==> config.mk <==
export PLATFORM = asap7
export DESIGN_NAME = vehicle_detector
export DESIGN_NICKNAME = d
export VERILOG_FILES = /design/src/rtl/vehicle_detector.sv
export SDC_FILE = /design/constraint.sdc
export NUM_CORES = 1
export LEC_CHECK = 0
export BUFFER_PORTS_ARGS = -buffer_cell BUFx2_ASAP7_75t_R
export CAP_MARGIN = 20
export CORE_ASPECT_RATIO = 1.5
export CORE_MARGIN = 1.2
export CORE_UTILIZATION = 50
export CORNER = BC
export DETAILED_ROUTE_END_ITERATION = 6
export GPL_ROUTABILITY_DRIVEN = 0
export PLACE_DENSITY = 0.79
export SKIP_CTS_REPAIR_TIMING = 1
export SLEW_MARGIN = 20
export SYNTH_ARGS = -nofsm -noshare
export SYNTH_HDL_FRONTEND = slang
export SYNTH_SLANG_ARGS = --single-unit
==> constraint.sdc <==
# times in ps, capacitances in fF
create_clock -name clock -period 205 [get_ports clock]
set_clock_uncertainty 20 [all_clocks]
set_input_delay 30.75 -clock clock [delete_from_list [all_inputs] [get_ports clock]]
set_output_delay 30.75 -clock clock [all_outputs]
set_load 2 [all_outputs]
==> src/rtl/vehicle_detector.sv <==
// Road-B loop conditioner: synchronise, debounce, latch a vehicle request until served,
// count arrivals and force the request high while the sensor looks stuck.
module vehicle_detector #(
   parameter int DEBOUNCE     = 4,
   parameter int STUCK_CYCLES = 1000,
   parameter int CNT_W        = 8
) (
   input  logic             clock,
   input  logic             rst,
   input  logic             loop_raw,
   input  logic             served,
   input  logic             count_clr,
   output logic             detectorB,
   output logic             arrival,
   output logic [CNT_W-1:0] car_count,
   output logic             fault
);

   localparam int DEB_W = $clog2(DEBOUNCE + 1);
   localparam int STK_W = $clog2(STUCK_CYCLES + 1);
   localparam logic [DEB_W-1:0] DEB_LAST = DEB_W'(DEBOUNCE - 1);
   localparam logic [STK_W-1:0] STK_LAST = STK_W'(STUCK_CYCLES - 1);
   localparam logic [CNT_W-1:0] CNT_MAX  = '1;

   typedef enum logic [2:0] {
      IDLE     = 3'd0,
      QUAL_ON  = 3'd1,
      PRESENT  = 3'd2,
      QUAL_OFF = 3'd3,
      STUCK    = 3'd4
   } state_t;

   logic             s1, s2;
   state_t           state, state_next;
   logic [DEB_W-1:0] deb_cnt, deb_next;
   logic [STK_W-1:0] stuck_cnt, stuck_next;
   logic             arrival_next;
   logic             req, req_next;
   logic             fault_next;
   logic             detector_next;
   logic [CNT_W-1:0] count_next;

   // All outputs are registered from their next values so they change on the same edge as the state.
   always_ff @(posedge clock or negedge rst) begin
      if (!rst) begin
         s1        <= 1'b0;
         s2        <= 1'b0;
         state     <= IDLE;
         deb_cnt   <= '0;
         stuck_cnt <= '0;
         req       <= 1'b0;
         arrival   <= 1'b0;
         fault     <= 1'b0;
         detectorB <= 1'b0;
         car_count <= '0;
      end else begin
         s1        <= loop_raw;
         s2        <= s1;
         state     <= state_next;
         deb_cnt   <= deb_next;
         stuck_cnt <= stuck_next;
         req       <= req_next;
         arrival   <= arrival_next;
         fault     <= fault_next;
         detectorB <= detector_next;
         car_count <= count_next;
      end
   end

   always_comb begin
      state_next   = state;
      deb_next     = deb_cnt;
      stuck_next   = stuck_cnt;
      arrival_next = 1'b0;
      case (state)
         IDLE: begin
            if (s2) begin
               state_next = QUAL_ON;
               deb_next   = DEB_W'(1);
            end
         end
         QUAL_ON: begin
            if (!s2) begin
               state_next = IDLE;
               deb_next   = '0;
            end else if (deb_cnt == DEB_LAST) begin
               state_next   = PRESENT;
               arrival_next = 1'b1;
               stuck_next   = '0;
            end else begin
               deb_next = deb_cnt + DEB_W'(1);
            end
         end
         PRESENT: begin
            if (!s2) begin
               state_next = QUAL_OFF;
               deb_next   = DEB_W'(1);
            end else if (stuck_cnt == STK_LAST) begin
               state_next = STUCK;
               deb_next   = '0;
            end else begin
               stuck_next = stuck_cnt + STK_W'(1);
            end
         end
         QUAL_OFF: begin
            // A short dropout returns to PRESENT without resetting the stuck timer.
            if (s2) begin
               state_next = PRESENT;
            end else if (deb_cnt == DEB_LAST) begin
               state_next = IDLE;
               deb_next   = '0;
               stuck_next = '0;
            end else begin
               deb_next = deb_cnt + DEB_W'(1);
            end
         end
         STUCK: begin
            if (s2) begin
               deb_next = '0;
            end else if (deb_cnt == DEB_LAST) begin
               state_next = IDLE;
               deb_next   = '0;
               stuck_next = '0;
            end else begin
               deb_next = deb_cnt + DEB_W'(1);
            end
         end
         default: begin
            state_next = IDLE;
            deb_next   = '0;
            stuck_next = '0;
         end
      endcase
   end

   // A new arrival wins over a simultaneous served; the fault forces the request high.
   always_comb begin
      fault_next = (state_next == STUCK);
      if (arrival_next) begin
         req_next = 1'b1;
      end else if (served) begin
         req_next = 1'b0;
      end else begin
         req_next = req;
      end
      detector_next = req_next | fault_next;
      if (count_clr) begin
         count_next = arrival_next ? CNT_W'(1) : '0;
      end else if (arrival_next && (car_count != CNT_MAX)) begin
         count_next = car_count + CNT_W'(1);
      end else begin
         count_next = car_count;
      end
   end

endmodule

==> metrics.yaml <==
run_status:
  status: "complete, but fails checks"
  violations: "negative setup slack"
synth:
  ys_seq_area_frac: 0.428
  ys_warn_count: 1
  synth_cells: 188
  synthTopCellsByArea: "DFFASRHQNx1 43%, NAND2x1 5.4%, INVx1 4.4%"
  async_flop_share: 1.00
  synth_ff_type: "DFFASRHQNx1"
  synth_area_per_cell_um2: 0.137
  synth.top_cell.area_share: 0.428
  ys_ff_latch: 29
  yosys.area.top_type: "DFFASRHQNx1"
  synthesis.area_um2: 25.7
  synth.distinct_cells: 35
detailed_routing:
  m2_length_um: 164
  vias: 2124
  first_pass_iters: 3
  ant_nets: 0
  routed_wl_um: 542
  routedWlPerCell_um: 1.56
  drt_iter0_drc: 36
  vias_per_cell: 6.10
  drcViolationCount: 0
  m4_length_um: 36
  dr_wl_m3_um: 326
worst_setup_path:
  cp-end-kind: "register"
  ff2ff_path_depth: 5
  critPathSlowestCell: "DFFASRHQNx1"
  cp-endpoint: "car_count[4]"
  worstSetupStartpoint: "state[1]"
  worstSetupStartpointType: "register"
  reg2reg_to: "car_count[4]"
  cp_cell_sequence: "INVx1 > OR4x2 > OR4x1 > XNOR2x2 > AND2x2"
  timing.reg2reg.setup_slack_ps: -9
  max_stage_delay_ps: 59
  cp.depth: 5
  cp.arrival_ps: 218
  worstPathRequired_ps: 209
  crit_fanout: 7
  r2r-start: "state[1]"
  path_buf_inv: 1
  critical_path.top_delay_family: "simple AND/OR/NAND/NOR gates"
  setup.worst_path.class: "register to register"
cts:
  clock-root-buffer: "BUFx2"
  cts_num_sinks: 29
  clkTransAtPathRegs_ps: 22
  cts_buffer_depth: 2
  insertion_delay_ps: 37
  cts_made_buffers: 5
  htreeDepth: 2
  tritoncts: "built"
floorplanning:
  initial_core_util: 0.532
  coreArea_um2: 48.4
  die_y_um: 11.2
  io_pins: 16
  die_area_um2: 92.3
  die_x_um: 8.25
  std_cell_rows: 31
global_routing:
  grt_pass1_vias: 1956
  grt_max_degree: 30
  grt_use_total: 0.0709
  overflow: 0
  grt_pass1_wl_um: 834
sta:
  setup_viol: 14
  setup_tns_ps: -53.3
  fin_crit_ps: 214
  whs_ps: 3.22
  hold_violations: 0
  period_share: 1.04
  slew_headroom: 0.757
  worstMarginPinSlew_ps: 77.7
  postLayoutSetupSlackWorst_ps: -9.19
  drv_slew: 0
  rsz0062_at_grt: "yes"
  fmax_ghz: 4.67
layout:
  nets: 290
  diodes: 0
  final_common_cell: "BUFx3"
  syn_to_final_growth_pct: 37.0
  final_cell_mix: "39 x BUFx3, 31 x BUFx2, 29 x DFFASRHQNx1, 29 x TIEHIx1, 26 x INVx1"
  seq_area_um2: 11.0
  nFillCells: 251
  instances_no_fill: 348
  drive_gt1_frac: 0.388
  multi_input_area_um2: 13.0
power_and_ir_drop:
  p_per_area_mw_per_mm2: 21000
  power_leakage_nw: 21.0
  ir_drop_mv: 10.9
placement:
  io_buffers: 15
  dp_hpwl_um: 405
  dpl.cell_count: 323
run:
  drv_cap: 0
worst_hold_path:
  hold_path.class: "input port to register"
## worst min-delay path, delay by kind of cell
family	cells	cell delay (ps)
AO/OA/AOI/OAI	1	5
buffers and inverters	3	38
## power breakdown
group          internal, W  switching (W)
logic             0.000194       0.000184
clock network     0.000104      0.0000745
registers         0.000166      0.0000178
## synth_stat cells (2+ instances only)
| library cell | number |
|---|---|
| DFFASRHQNx1 | 29 |
| INVx1 | 26 |
| NAND2x1 | 16 |
| AND3x1 | 10 |
| AO21x1 | 10 |
| NOR2x1 | 9 |
| OR3x1 | 9 |
| OR4x1 | 9 |
| OAI21x1 | 8 |
| OA211x2 | 6 |
| OA21x2 | 6 |
| OR5x1 | 6 |
| AOI21x1 | 4 |
| OR2x2 | 4 |
| AND2x2 | 3 |
| AND4x1 | 3 |
| AO221x1 | 3 |
| AO32x1 | 3 |
| BUFx2 | 3 |
| BUFx3 | 3 |
| OR3x4 | 3 |
| OR3x2 | 2 |
## worst min-delay path by stage
stage,start,end,slack [ps],cells past startpoint
after floorplan,rst,arrival,-6,0
after global placement,loop_raw,s1,12,1
after detailed placement,loop_raw,s1,12,1
after CTS,loop_raw,s1,-30,1
after global routing,count_clr,car_count[7],3,4
final,count_clr,car_count[7],3,4
## sequential cells by signal (all words and copies together), names as in the netlist
register / cells
stuck_cnt: 10
detectorB: 1
car_count: 8
arrival: 1
s1: 1
fault: 1
s2: 1
req: 1
deb_cnt: 3
state: 2
## metal layers
layer | track usage | vias to the layer above | share of wire
M7 | 0 | - | 0
M6 | 0 | 0 | 0
M5 | 0.0271 | 0 | 0.028
M4 | 0.0247 | 16 | 0.066
M3 | 0.171 | 98 | 0.60
M2 | 0.118 | 1179 | 0.30
M1 | - | 831 | -
## stage by stage
stage               worst slack, ps  cell area, um^2  power (W)  utilization
finish                        -9.19             35.2   0.000740        0.728
global placement              -2.46             32.7   0.000536        0.677
global route                  -12.2             35.2   0.000763        0.728
detailed placement            -6.43             32.7   0.000539        0.677
floorplan                     -13.6             27.1   0.000446            -
CTS                           -9.85             33.7   0.000715        0.696
## cells by family after synthesis
family,synth area share
flops,0.428
other cells,0.00170
simple gates,0.297
xor+xnor,0.0125
compound gates,0.188
buf+inv,0.0732
## final cells by class
class,instances,area share
sequential,29,0.312
inverter,26,0.0323
timing repair buffer,70,0.173
clock buffer,8,0.0257
tie,29,0.0360
tap,62,0.0513
multi-input combinational,124,0.369
Note: power is estimated with default switching activity, not from simulation.
